===== config.mk =====
export PLATFORM = ihp-sg13g2
export DESIGN_NAME = adc_capture
export DESIGN_NICKNAME = d
export VERILOG_FILES = /design/src/rtl/adc_capture.sv
export SDC_FILE = /design/constraint.sdc
export NUM_CORES = 1
export LEC_CHECK = 0
export BUFFER_PORTS_ARGS = -buffer_cell sg13g2_buf_2
export CAP_MARGIN = 30
export CORE_MARGIN = 20
export CORE_UTILIZATION = 48
export CTS_CLUSTER_SIZE = 8
export DETAILED_ROUTE_END_ITERATION = 7
export GPL_ROUTABILITY_DRIVEN = 0
export PLACE_DENSITY = 0.7
export SETUP_SLACK_MARGIN = 0.15
export SYNTH_ARGS = -nofsm -noshare
export SYNTH_HDL_FRONTEND = slang
export SYNTH_SLANG_ARGS = --single-unit

===== constraint.sdc =====
create_clock -name clk -period 1.6 [get_ports clk]
set_clock_uncertainty 0.1 [all_clocks]
set_input_delay 0.32 -clock clk [delete_from_list [all_inputs] [get_ports clk]]
set_output_delay 0.32 -clock clk [all_outputs]
set_load 0.01 [all_outputs]

===== src/rtl/adc_capture.sv =====
// adc_capture: reads a 12-bit serial ADC frame on each sample tick and presents
// the centred, scaled result to a downstream biquad with a sample strobe.
//
// Ports
//   clk       in   1   system clock
//   rst_n     in   1   asynchronous active-low reset
//   en        in   1   enables the sample-tick counter
//   adc_sdo   in   1   ADC serial data, MSB first
//   adc_cs_n  out  1   ADC chip select, active-low
//   adc_sclk  out  1   ADC serial clock, idles high
//   x         out  32  signed centred sample ((code - 2048) <<< SHIFT)
//   outsclk   out  1   filter sample clock, high for STROBE_HI cycles after x updates
//   overrun   out  1   sticky: a tick arrived while a frame was in progress
module adc_capture #(
    parameter int unsigned CLK_DIV       = 4,
    parameter int unsigned SAMPLE_PERIOD = 1000,
    parameter int unsigned STROBE_HI     = 16,
    parameter int unsigned SHIFT         = 0
) (
    input  logic               clk,
    input  logic               rst_n,
    input  logic               en,
    input  logic               adc_sdo,
    output logic               adc_cs_n,
    output logic               adc_sclk,
    output logic signed [31:0] x,
    output logic               outsclk,
    output logic               overrun
);

    localparam int unsigned CNT_W  = (SAMPLE_PERIOD > 1) ? $clog2(SAMPLE_PERIOD) : 1;
    localparam int unsigned DIV_W  = (CLK_DIV > 1) ? $clog2(CLK_DIV) : 1;
    localparam int unsigned STB_W  = (STROBE_HI > 1) ? $clog2(STROBE_HI) : 1;
    localparam int unsigned BITS   = 16;
    localparam int unsigned BIT_W  = 5;
    localparam int unsigned CODE_W = 12;

    typedef enum logic [1:0] {
        S_IDLE,
        S_CONV,
        S_LATCH,
        S_STROBE
    } state_t;

    state_t              r_state;
    logic [CNT_W-1:0]    r_tick_cnt;
    logic [DIV_W-1:0]    r_div;
    logic [BIT_W-1:0]    r_bits;
    logic [STB_W-1:0]    r_strobe;
    logic [CODE_W-1:0]   r_shift;
    logic                w_tick;
    logic signed [31:0]  w_centred;
    logic signed [31:0]  w_x;

    // Sample tick: one cycle at terminal count while enabled
    assign w_tick = en && (r_tick_cnt == CNT_W'(SAMPLE_PERIOD - 1));

    // Offset-binary code to signed centred value, then scaled
    assign w_centred = $signed({20'd0, r_shift}) - 32'sd2048;
    assign w_x       = w_centred <<< SHIFT;

    // Tick counter: free-runs while enabled, parked at zero otherwise
    always_ff @(posedge clk or negedge rst_n) begin
        if (!rst_n) begin
            r_tick_cnt <= '0;
        end else if (!en || w_tick) begin
            r_tick_cnt <= '0;
        end else begin
            r_tick_cnt <= r_tick_cnt + CNT_W'(1);
        end
    end

    // Frame sequencer. Only 12 bits are kept in the shift register, so the
    // four leading don't-care bits fall off the top by the end of the frame.
    // x is loaded on the same edge that ends CONV, so it is already valid
    // during the single LATCH cycle and outsclk rises one cycle later.
    always_ff @(posedge clk or negedge rst_n) begin
        if (!rst_n) begin
            r_state  <= S_IDLE;
            r_div    <= '0;
            r_bits   <= '0;
            r_strobe <= '0;
            r_shift  <= '0;
            adc_cs_n <= 1'b1;
            adc_sclk <= 1'b1;
            x        <= '0;
            outsclk  <= 1'b0;
            overrun  <= 1'b0;
        end else begin
            if (w_tick && (r_state != S_IDLE)) begin
                overrun <= 1'b1;
            end
            case (r_state)
                S_IDLE: begin
                    if (w_tick) begin
                        adc_cs_n <= 1'b0;
                        r_div    <= '0;
                        r_bits   <= '0;
                        r_shift  <= '0;
                        r_state  <= S_CONV;
                    end
                end
                S_CONV: begin
                    if (r_bits == BIT_W'(BITS)) begin
                        adc_cs_n <= 1'b1;
                        x        <= w_x;
                        r_state  <= S_LATCH;
                    end else if (r_div == DIV_W'(CLK_DIV - 1)) begin
                        r_div    <= '0;
                        adc_sclk <= ~adc_sclk;
                        // Rising edge of sclk: capture the bit the ADC is presenting
                        if (!adc_sclk) begin
                            r_shift <= {r_shift[CODE_W-2:0], adc_sdo};
                            r_bits  <= r_bits + BIT_W'(1);
                        end
                    end else begin
                        r_div <= r_div + DIV_W'(1);
                    end
                end
                S_LATCH: begin
                    outsclk  <= 1'b1;
                    r_strobe <= '0;
                    r_state  <= S_STROBE;
                end
                S_STROBE: begin
                    if (r_strobe == STB_W'(STROBE_HI - 1)) begin
                        outsclk <= 1'b0;
                        r_state <= S_IDLE;
                    end else begin
                        r_strobe <= r_strobe + STB_W'(1);
                    end
                end
                default: begin
                    r_state <= S_IDLE;
                end
            endcase
        end
    end

endmodule


==> results of run 1 <==
==> power by group <==
group / switching (mW) / total [mW] / internal (mW)
Clock: 0.265 / 0.482 / 0.217
Sequential: 0.00749 / 1.71 / 1.70
Combinational: 0.0258 / 0.0390 / 0.0132
==> Yosys cell counts <==
| master | instances | area share (%) |
|---|---|---|
| and4_1 | 1 | 0.32 |
| nor4_2 | 1 | 0.48 |
| nand2_1 | 25 | 4.0 |
| o21ai_1 | 18 | 3.6 |
| a22oi_1 | 4 | 0.95 |
| buf_2 | 2 | 0.40 |
| or2_1 | 2 | 0.40 |
| and3_1 | 1 | 0.28 |
| nand3_1 | 10 | 2.0 |
| a221oi_1 | 1 | 0.32 |
| a21o_1 | 5 | 1.4 |
| nor2_1 | 14 | 2.2 |
| buf_1 | 24 | 3.8 |
| dfrbpq_1 | 51 | 55 |
| nor4_1 | 1 | 0.24 |
| xor2_1 | 3 | 0.96 |
| nand2b_1 | 7 | 1.4 |
| buf_4 | 3 | 0.96 |
| buf_8 | 1 | 0.52 |
| mux2_1 | 14 | 5.6 |
| nand4_1 | 6 | 1.4 |
| xnor2_1 | 8 | 2.5 |
| nor2b_1 | 4 | 0.80 |
| nand3b_1 | 2 | 0.56 |
| nor3_1 | 5 | 1.0 |
| inv_1 | 24 | 2.9 |
| and2_1 | 5 | 1.0 |
| a21oi_1 | 15 | 3.0 |
| a21oi_2 | 7 | 2.2 |
==> logic make-up (layout without fill, tap and decap cells) <==
logic type	count (synthesis)	in the layout
and+or+nand+nor	84	84
DFF	51	51
xor gates and xnor gates	11	11
muxes	14	14
AOI/OAI and AO/OA	50	50
buffers and inverters	54	107
==> path summary, 6_finish.rpt <==
path	from	end	slack [ns]	cells past startpoint
min in group asynchronous	rst_n	r_bits[4]	0.31	2
worst max register to register	r_tick_cnt[1]	r_shift[4]	0.26	6
worst min-delay path	en	r_tick_cnt[2]	0.17	2
max in group asynchronous	rst_n	r_shift[1]	0.73	3
worst min register to register	x[5]	x[5]	0.18	2
worst max-delay path	r_tick_cnt[1]	r_shift[4]	0.26	6
==> sequential cells by signal, indices dropped and copies added (netlist names) <==
register	count
outsclk	1
r_state	2
r_bits	5
x	12
r_tick_cnt	10
overrun	1
r_shift	12
r_div	2
adc_sclk	1
adc_cs_n	1
r_strobe	4
==> layout make-up <==
cell class	count	share of cell area (%)
clock buffers	9	2.59
clock inverters	5	0.540
inverters	24	2.59
multi-input cells	159	33.1
flip-flops and latches	51	49.6
repair buffers	69	11.6
==> layout by cell type (no fill, tap or decap), types with 6 or more instances in the layout <==
cell type  Yosys  final
a21oi_1       15     15
a21oi_2        7      7
buf_1         24     27
buf_2          2     41
buf_4          3     10
dfrbpq_1      51     50
inv_1         24     29
mux2_1        14     14
nand2_1       25     25
nand2b_1       7      7
nand3_1       10     10
nand4_1        6      6
nor2_1        14     14
o21ai_1       18     18
xnor2_1        8      8
==> routing by layer <==
layer	global-route usage, %	part of all wire, %	up-vias
Metal5	0	0	-
Metal4	0	2.5	0
Metal3	9.48	50	17
Metal2	11.8	48	789
Metal1	-	-	1008
==> per-stage QoR <==
step	setup slack [ns]	std cells	hold WS (ns)	power, mW
floorplan	0.272	264	0.158	1.74
global placement	0.231	301	0.162	1.77
detailed placement	0.179	301	0.176	1.77
CTS	0.168	315	0.169	2.25
global route	0.154	317	0.158	2.30
finish	0.259	317	0.173	2.23
==> worst max-delay path, cell delays in order (launching register included) <==
cell and delay [ns]:
dfrbpq_1 0.24, nand4_1 0.21, nor4_2 0.18, buf_2 0.16
buf_4 0.15, a21oi_1 0.07, mux2_1 0.12
==> repair_timing <==
action,in CTS,in global routing
resized for setup,0,2
endpoints found under the hold margin,0,0
hold buffers,0,0
setup buffers,0,2
endpoints found under the setup margin,0,13
==> flow_metrics.py, run 1 <==
metrics = {
    "outcome": {
        "run_status": "complete, no violations",
    },
    "yosys": {
        "ys_seq_elements": 51,
        "synthXorXnorAreaFrac_pct": 3.50,
        "yosysSeqAreaShare_pct": 54.8,
        "syn_inst": 264,
        "avgSynthCellArea_sq_um": 17.3,
        "synth_mux_area_share_pct": 5.57,
        "syn-num-nets": 268,
        "ys_types": 29,
        "synth_comb_area_leader": "simple AND/OR/NAND/NOR gates",
        "syn_area_sq_um": 4560,
        "yosys_warnings": 1,
        "synth_compound_area_share_pct": 11.5,
        "yosys.area_share.simple_pct": 16.1,
    },
    "sta": {
        "relSlewSlack_pct": 89.5,
        "grt_setup_unrepaired": "no",
        "fin_setup_tns_ns": 0,
        "hold_violations": 0,
        "fin_crit_sh_pct": 83.8,
        "worst_pin_slew_ns": 0.262,
        "fin_crit_ns": 1.34,
        "setup_viol": 0,
        "fmax_mhz": 745,
        "drv_slew": 0,
        "drv_fanout": 0,
    },
    "cells_and_area": {
        "fill_cells": 505,
        "layout.area.seq_sq_um": 2500,
        "diodes": 0,
        "multi_input_area_sq_um": 1670,
        "utilization_pct": 55.0,
        "area_growth_syn_to_layout_pct": 10.6,
        "fin_nets": 318,
        "final_layout_size_suffix_gt1_share_pct": 18.9,
        "design_area_sq_um": 5040,
    },
    "route": {
        "first_iter_violations": 56,
        "wl_metal4_um": 175,
        "wl_mm": 6.93,
        "routed-wl-metal3_mm": 3.46,
        "detail-route-antenna-nets": 0,
        "post_drt_via_cell_ratio": 5.72,
        "drc": 0,
        "wl_per_cell_um": 21.8,
        "vias": 1814,
        "wl_metal2_mm": 3.29,
        "dr.pass1.iters": 4,
    },
    "worst_setup_path": {
        "worstPathRequired_ns": 1.62,
        "critPathLaunchType": "register",
        "cp.arrival_ns": 1.36,
        "path_class": "register to register",
        "worstPathMaxFanout": 8,
        "cp-end-kind": "register",
    },
    "power_and_ir_drop": {
        "ir_worst_vdd_v": 0.00509,
        "p_per_area_nw_per_um2": 443,
        "p_leak_nw": 281,
    },
    "grt": {
        "grt_max_degree": 9,
        "gr-total-overflow": 0,
        "grt_usage_pct": 5.27,
        "grt_pass1_wl_mm": 11.5,
        "antenna_found_initial": 0,
        "grt_pass1_vias": 1971,
    },
    "flow_run": {
        "maxCapViolations": 0,
    },
    "clock_network": {
        "cts_sinks": 51,
        "clk_latency_ns": 0.23,
        "cts.clk_slew.worst_paths_ns": 0.05,
        "clk_path_buf_depth": 2,
        "cts_tree": "built",
        "cts_root_buf": "buf_4",
        "cts_buffers": 9,
        "htreeDepth": 3,
    },
    "floorplanning": {
        "die-width_um": 137,
        "nWellTaps": 0,
        "num_rows": 25,
        "die_height_um": 137,
        "io_pins": 40,
        "start_util_pct": 49.7,
        "core_area_sq_um": 9160,
        "design.die.area_sq_um": 18900,
    },
    "place": {
        "io_buffer_count": 39,
        "placed_area_sq_um": 4860,
        "hpwl_mm": 5.51,
    },
    "min_path": {
        "hold_path_class": "primary input to register",
    },
}
Power figures use the tool's default switching activity.
==> inputs of run 2 (changes only) <==
--- a/config.mk
+++ b/config.mk
@@ -12,7 +12,7 @@
 export CTS_CLUSTER_SIZE = 8
 export DETAILED_ROUTE_END_ITERATION = 7
 export GPL_ROUTABILITY_DRIVEN = 0
-export PLACE_DENSITY = 0.7
+export PLACE_DENSITY = 0.72
 export SETUP_SLACK_MARGIN = 0.15
 export SYNTH_ARGS = -nofsm -noshare
 export SYNTH_HDL_FRONTEND = slang
==> constraint.sdc (replaced) <==
create_clock -name clk -period 1.2 [get_ports clk]
set_clock_uncertainty 0.1 [all_clocks]
set_input_delay 0.24 -clock clk [delete_from_list [all_inputs] [get_ports clk]]
set_output_delay 0.24 -clock clk [all_outputs]
set_load 0.01 [all_outputs]
==> run 2 against run 1 <==
- wire length up 13%
- via count up 9.0%
- sequential share of layout area down 4.9 points
- design area up 11%
- first-iteration DRC count up 120%
- global-route usage up 0.51 points
- clock power up 42%
- core utilization up 6.1 points
- critical endpoint is now r_div[0]
==> flow_metrics.py, run 2 (synthesis results as in run 1) <==
metrics = {
    "outcome": {
        "run_status": "complete, no violations",
    },
    "floorplanning": {
        "io_pins": 40,
        "num_rows": 25,
        "nWellTaps": 0,
        "die-width_um": 137,
        "die_height_um": 137,
        "design.die.area_sq_um": 18900,
        "start_util_pct": 49.7,
        "core_area_sq_um": 9160,
    },
    "clock_network": {
        "cts.clk_slew.worst_paths_ns": 0.05,
        "cts_tree": "built",
        "htreeDepth": 3,
        "cts_buffers": 9,
        "clk_path_buf_depth": 2,
        "cts_root_buf": "buf_4",
        "clk_latency_ns": 0.23,
        "hold_buffers": 0,
        "cts_sinks": 51,
    },
    "flow_run": {
        "maxCapViolations": 0,
    },
    "route": {
        "detail-route-antenna-nets": 0,
        "routed-wl-metal3_mm": 3.70,
        "dr.pass1.iters": 4,
        "vias": 1977,
        "drc": 0,
        "wl_per_cell_um": 22.5,
        "wl_metal4_um": 86,
        "wl_mm": 7.86,
        "wl_metal2_mm": 4.07,
        "post_drt_via_cell_ratio": 5.66,
        "first_iter_violations": 124,
    },
    "sta": {
        "drv_fanout": 0,
        "setup_viol": 0,
        "drv_slew": 0,
        "worst_pin_slew_ns": 0.222,
        "fin_crit_sh_pct": 93.3,
        "grt_setup_unrepaired": "yes",
        "hold_violations": 0,
        "final.setup.worst_slack_ns": 0.0805,
        "fin_crit_ns": 1.12,
        "relSlewSlack_pct": 91.2,
        "fmax_mhz": 893,
    },
    "cells_and_area": {
        "area_growth_syn_to_layout_pct": 22.9,
        "top_regs": "r_shift (12), x (12), r_tick_cnt (10)",
        "final_layout_size_suffix_gt1_share_pct": 28.1,
        "fin_nets": 348,
        "utilization_pct": 61.1,
        "layout_commonest_cell": "dfrbpq_1",
        "final_cell_mix": "dfrbpq_1, buf_2, buf_1",
        "diodes": 0,
        "fill_cells": 482,
    },
    "worst_setup_path": {
        "path_class": "register to register",
        "worstPathRequired_ns": 1.22,
        "cp.arrival_ns": 1.14,
        "cp-end-kind": "register",
        "critical_path_buf_inv_count": 2,
        "crit_cells": 6,
        "slowest_delay_ns": 0.19,
        "worstPathMaxFanout": 6,
        "slowest_stage": "dfrbpq_1",
        "critPathLaunchType": "register",
        "crit_chain": "nand4_1, nor4_2, buf_2, buf_2, a21oi_1, mux2_1",
        "critical-path-top-delay-family": "simple AND/OR/NAND/NOR gates",
        "crit_top_cell": "buf_2",
        "rr_worst_depth": 6,
    },
    "grt": {
        "grt_pass1_wl_mm": 12.6,
        "grt_usage_pct": 5.77,
        "grt_max_degree": 9,
        "antenna_found_initial": 0,
        "gr-total-overflow": 0,
        "grt_pass1_vias": 2058,
    },
    "power_and_ir_drop": {
        "p_leak_nw": 255,
        "p_per_area_nw_per_um2": 541,
        "finalPower_mw": 3.03,
        "ir_worst_vdd_v": 0.00935,
    },
    "place": {
        "io_buffer_count": 39,
        "hpwl_mm": 6.02,
        "pre_cts_ws_ns": -0.00632,
    },
    "min_path": {
        "whs_path_depth": 2,
        "hold_path_class": "primary input to register",
    },
}
-- run 2: report_power, final --
part / switching, mW / internal [mW] / total, mW
sequential: 0.00435 / 2.27 / 2.28
combinational: 0.0441 / 0.0257 / 0.0699
clock: 0.375 / 0.308 / 0.683
total: 0.423 / 2.61 / 3.03
-- run 2: repair_timing --
| action | in CTS | in global routing |
|---|---|---|
| endpoints found under the setup margin | 54 | 60 |
| resized for setup | 23 | 14 |
| pin swaps | 4 | 4 |
| setup buffers | 9 | 2 |
-- run 2: area by class of cell --
type                            instances  area [sq um]  area share, %
Clock buffer                           11           145           2.59
Clock inverter                          5          27.2          0.486
Inverter                               24           131           2.33
Multi-Input combinational cell        159          1740           31.1
Sequential cell                        51          2510           44.7
Timing Repair Buffer                   99          1050           18.8
-- run 2: path summary, 6_finish.rpt --
path                          startpoint            end  slack, ns
max                        r_tick_cnt[5]       r_div[0]       0.08
min                                   en  r_tick_cnt[2]       0.07
max reg2reg                r_tick_cnt[5]       r_div[0]       0.08
min reg2reg                         x[8]           x[8]       0.19
max in group asynchronous          rst_n  r_tick_cnt[0]       0.54
min in group asynchronous          rst_n       adc_sclk       0.17
-- run 2: stage by stage --
stage	cell area [sq um]	hold WS, ns	TNS [ns]	cells
finish	5600	0.0707	0	349
global route	5600	0.0473	0	349
CTS	5470	0.0581	0	347
detailed placement	5120	0.175	-0.0141	322
global placement	5110	0.172	0	321
floorplan	4580	0.158	-0.618	264
-- run 2: per-layer routing --
| layer | GRT usage [%] | up-vias | part of all wire, % |
|---|---|---|---|
| Metal5 | 0 | - | 0 |
| Metal4 | 0 | 0 | 1.1 |
| Metal3 | 9.41 | 23 | 47 |
| Metal1 | - | 1073 | - |
| Metal2 | 14.3 | 881 | 52 |
==> inputs of run 3 (changes only) <==
==> constraint.sdc (replaced) <==
create_clock -name clk -period 1.2 [get_ports clk]
set_clock_uncertainty 0.1 [all_clocks]
set_input_delay 0.24 -clock clk [delete_from_list [all_inputs] [get_ports clk]]
set_output_delay 0.24 -clock clk [all_outputs]
set_load 0.02 [all_outputs]
==> run 3 against run 2 <==
- non-clock buffer count unchanged
- highest routed layer unchanged
- power up 0.31%
- die area stayed put
- core utilization up 4.0 points
- critical path depth unchanged
- largest cell class unchanged
- setup slack got worse by 0.0040 ns
- critical endpoint unchanged
==> flow_metrics.py, run 3 (synthesis results as in run 1) <==
metrics = {
    "place": {
        "hpwl_mm": 6.02,
        "pre_cts_ws_ns": -0.00632,
        "place_inst": 322,
        "io_buffer_count": 39,
    },
    "floorplanning": {
        "num_rows": 25,
        "io_pins": 40,
        "core_area_sq_um": 9160,
        "nWellTaps": 0,
        "die_height_um": 137,
        "die-width_um": 137,
        "start_util_pct": 49.7,
        "design.die.area_sq_um": 18900,
    },
    "grt": {
        "antenna_found_initial": 0,
        "grt_pass1_wl_mm": 12.9,
        "grt_usage_pct": 5.96,
        "gr-total-overflow": 0,
        "grt_pass1_vias": 2067,
        "grt_max_degree": 9,
    },
    "worst_setup_path": {
        "worstPathRequired_ns": 1.23,
        "cp-end-kind": "register",
        "critPathLaunchType": "register",
        "cp.arrival_ns": 1.15,
        "regToRegSetupSlack_ns": 0.08,
        "worstPathMaxFanout": 6,
        "path_class": "register to register",
    },
    "outcome": {
        "run_status": "complete, no violations",
    },
    "cells_and_area": {
        "utilization_pct": 65.1,
        "layout_commonest_cell": "dfrbpq_1",
        "area_growth_syn_to_layout_pct": 30.9,
        "diodes": 0,
        "top_regs": "r_shift (12), x (12), r_tick_cnt (10)",
        "fill_cells": 440,
        "final_cell_mix": "dfrbpq_1, buf_1, buf_2",
        "fin_nets": 348,
        "final_cell_count_no_fill": 349,
        "final_layout_size_suffix_gt1_share_pct": 29.5,
    },
    "clock_network": {
        "cts_tree": "built",
        "cts_root_buf": "buf_4",
        "cts_sinks": 51,
        "cts.clk_slew.worst_paths_ns": 0.05,
        "htreeDepth": 3,
        "clk_path_buf_depth": 2,
        "cts_buffers": 9,
        "clk_latency_ns": 0.23,
    },
    "sta": {
        "worst_pin_slew_ns": 0.226,
        "final.setup.worst_slack_ns": 0.0765,
        "fmax_mhz": 890,
        "fin_crit_ns": 1.12,
        "relSlewSlack_pct": 91.0,
        "drv_fanout": 0,
        "drv_slew": 0,
        "hold_violations": 0,
        "grt_setup_unrepaired": "yes",
        "fin_crit_sh_pct": 93.6,
        "fin_setup_tns_ns": 0,
        "setup_viol": 0,
    },
    "power_and_ir_drop": {
        "internal-power_mw": 2.61,
        "p_per_area_nw_per_um2": 509,
        "pwr-share-clk_pct": 22.7,
        "p_leak_nw": 246,
        "finalPower_mw": 3.04,
        "seqPwrFrac_pct": 74.9,
        "switching_power_uw": 433,
        "ir_worst_vdd_v": 0.00552,
        "p_comb_share_pct": 2.4,
        "swShare_pct": 14.2,
    },
    "route": {
        "dr.pass1.iters": 5,
        "wl_metal2_mm": 4.58,
        "wl_mm": 8.52,
        "drc": 0,
        "post_drt_via_cell_ratio": 5.70,
        "wl_metal4_um": 111,
        "vias": 1991,
        "detail-route-antenna-nets": 0,
        "first_iter_violations": 134,
        "routed-wl-metal3_mm": 3.83,
        "wl_per_cell_um": 24.4,
    },
    "flow_run": {
        "maxCapViolations": 0,
    },
    "min_path": {
        "hold_path_class": "primary input to register",
    },
}
==> run 3: cell types whose count changed in the layout (fill, tap and decap cells not counted) <==
cell    delta
buf_1      -5
buf_16     +7
buf_2      -9
buf_8      +7
==> run 3: worst paths after layout <==
| kind | startpoint | end | cells after the start |
|---|---|---|---|
| min | en | r_tick_cnt[2] | 2 |
| max | r_tick_cnt[5] | r_div[0] | 6 |
| max reg2reg | r_tick_cnt[5] | r_div[0] | 6 |
| min reg2reg | x[3] | x[3] | 2 |
| max in group asynchronous | rst_n | x[8] | 2 |
| min in group asynchronous | rst_n | adc_sclk | 1 |
==> run 3: per-layer routing <==
layer   part of all wire [%]  up-vias  track usage [%]
Metal1                     -     1073                -
Metal2                    54      896             14.9
Metal3                    45       22             9.57
Metal4                   1.3        0                0
Metal5                     0        -                0
==> run 3: power groups by stage <==
stage,clock (mW),sequential (mW),combinational (mW)
after floorplan,0,2.32,0.0143
after global placement,0,2.31,0.0655
after detailed placement,0,2.31,0.0682
after CTS,0.707,2.28,0.0726
after global routing,0.769,2.27,0.0806
final,0.690,2.28,0.0724
==> run 3: repair_timing <==
item,CTS,global route
hold buffers,0,0
pin swaps,4,4
endpoints found under the setup margin,54,66
setup buffers,9,2
resized for setup,34,31
==> run 3: metrics by stage <==
step           cell area, sq um  hold slack (ns)
6_report                   5970           0.0697
5_1_grt                    5970           0.0473
4_1_cts                    5620           0.0581
3_5_place_dp               5120            0.175
3_3_place_gp               5110            0.172
2_1_floorplan              4580            0.158
==> run 3: final cells by class <==
class / count / area [sq um] / area share, %
clock inverter: 5 / 27.2 / 0.456
timing repair buffer: 99 / 1420 / 23.8
multi-input combinational: 159 / 1740 / 29.2
clock buffer: 11 / 145 / 2.43
inverter: 24 / 131 / 2.19
sequential: 51 / 2510 / 42.0
==> run 3: critical path: stages, from the launching register on <==
cell and delay (ns):
dfrbpq_1 0.19, nand4_1 0.18, nor4_2 0.12, buf_2 0.13
buf_2 0.11, a21oi_1 0.07, mux2_1 0.12
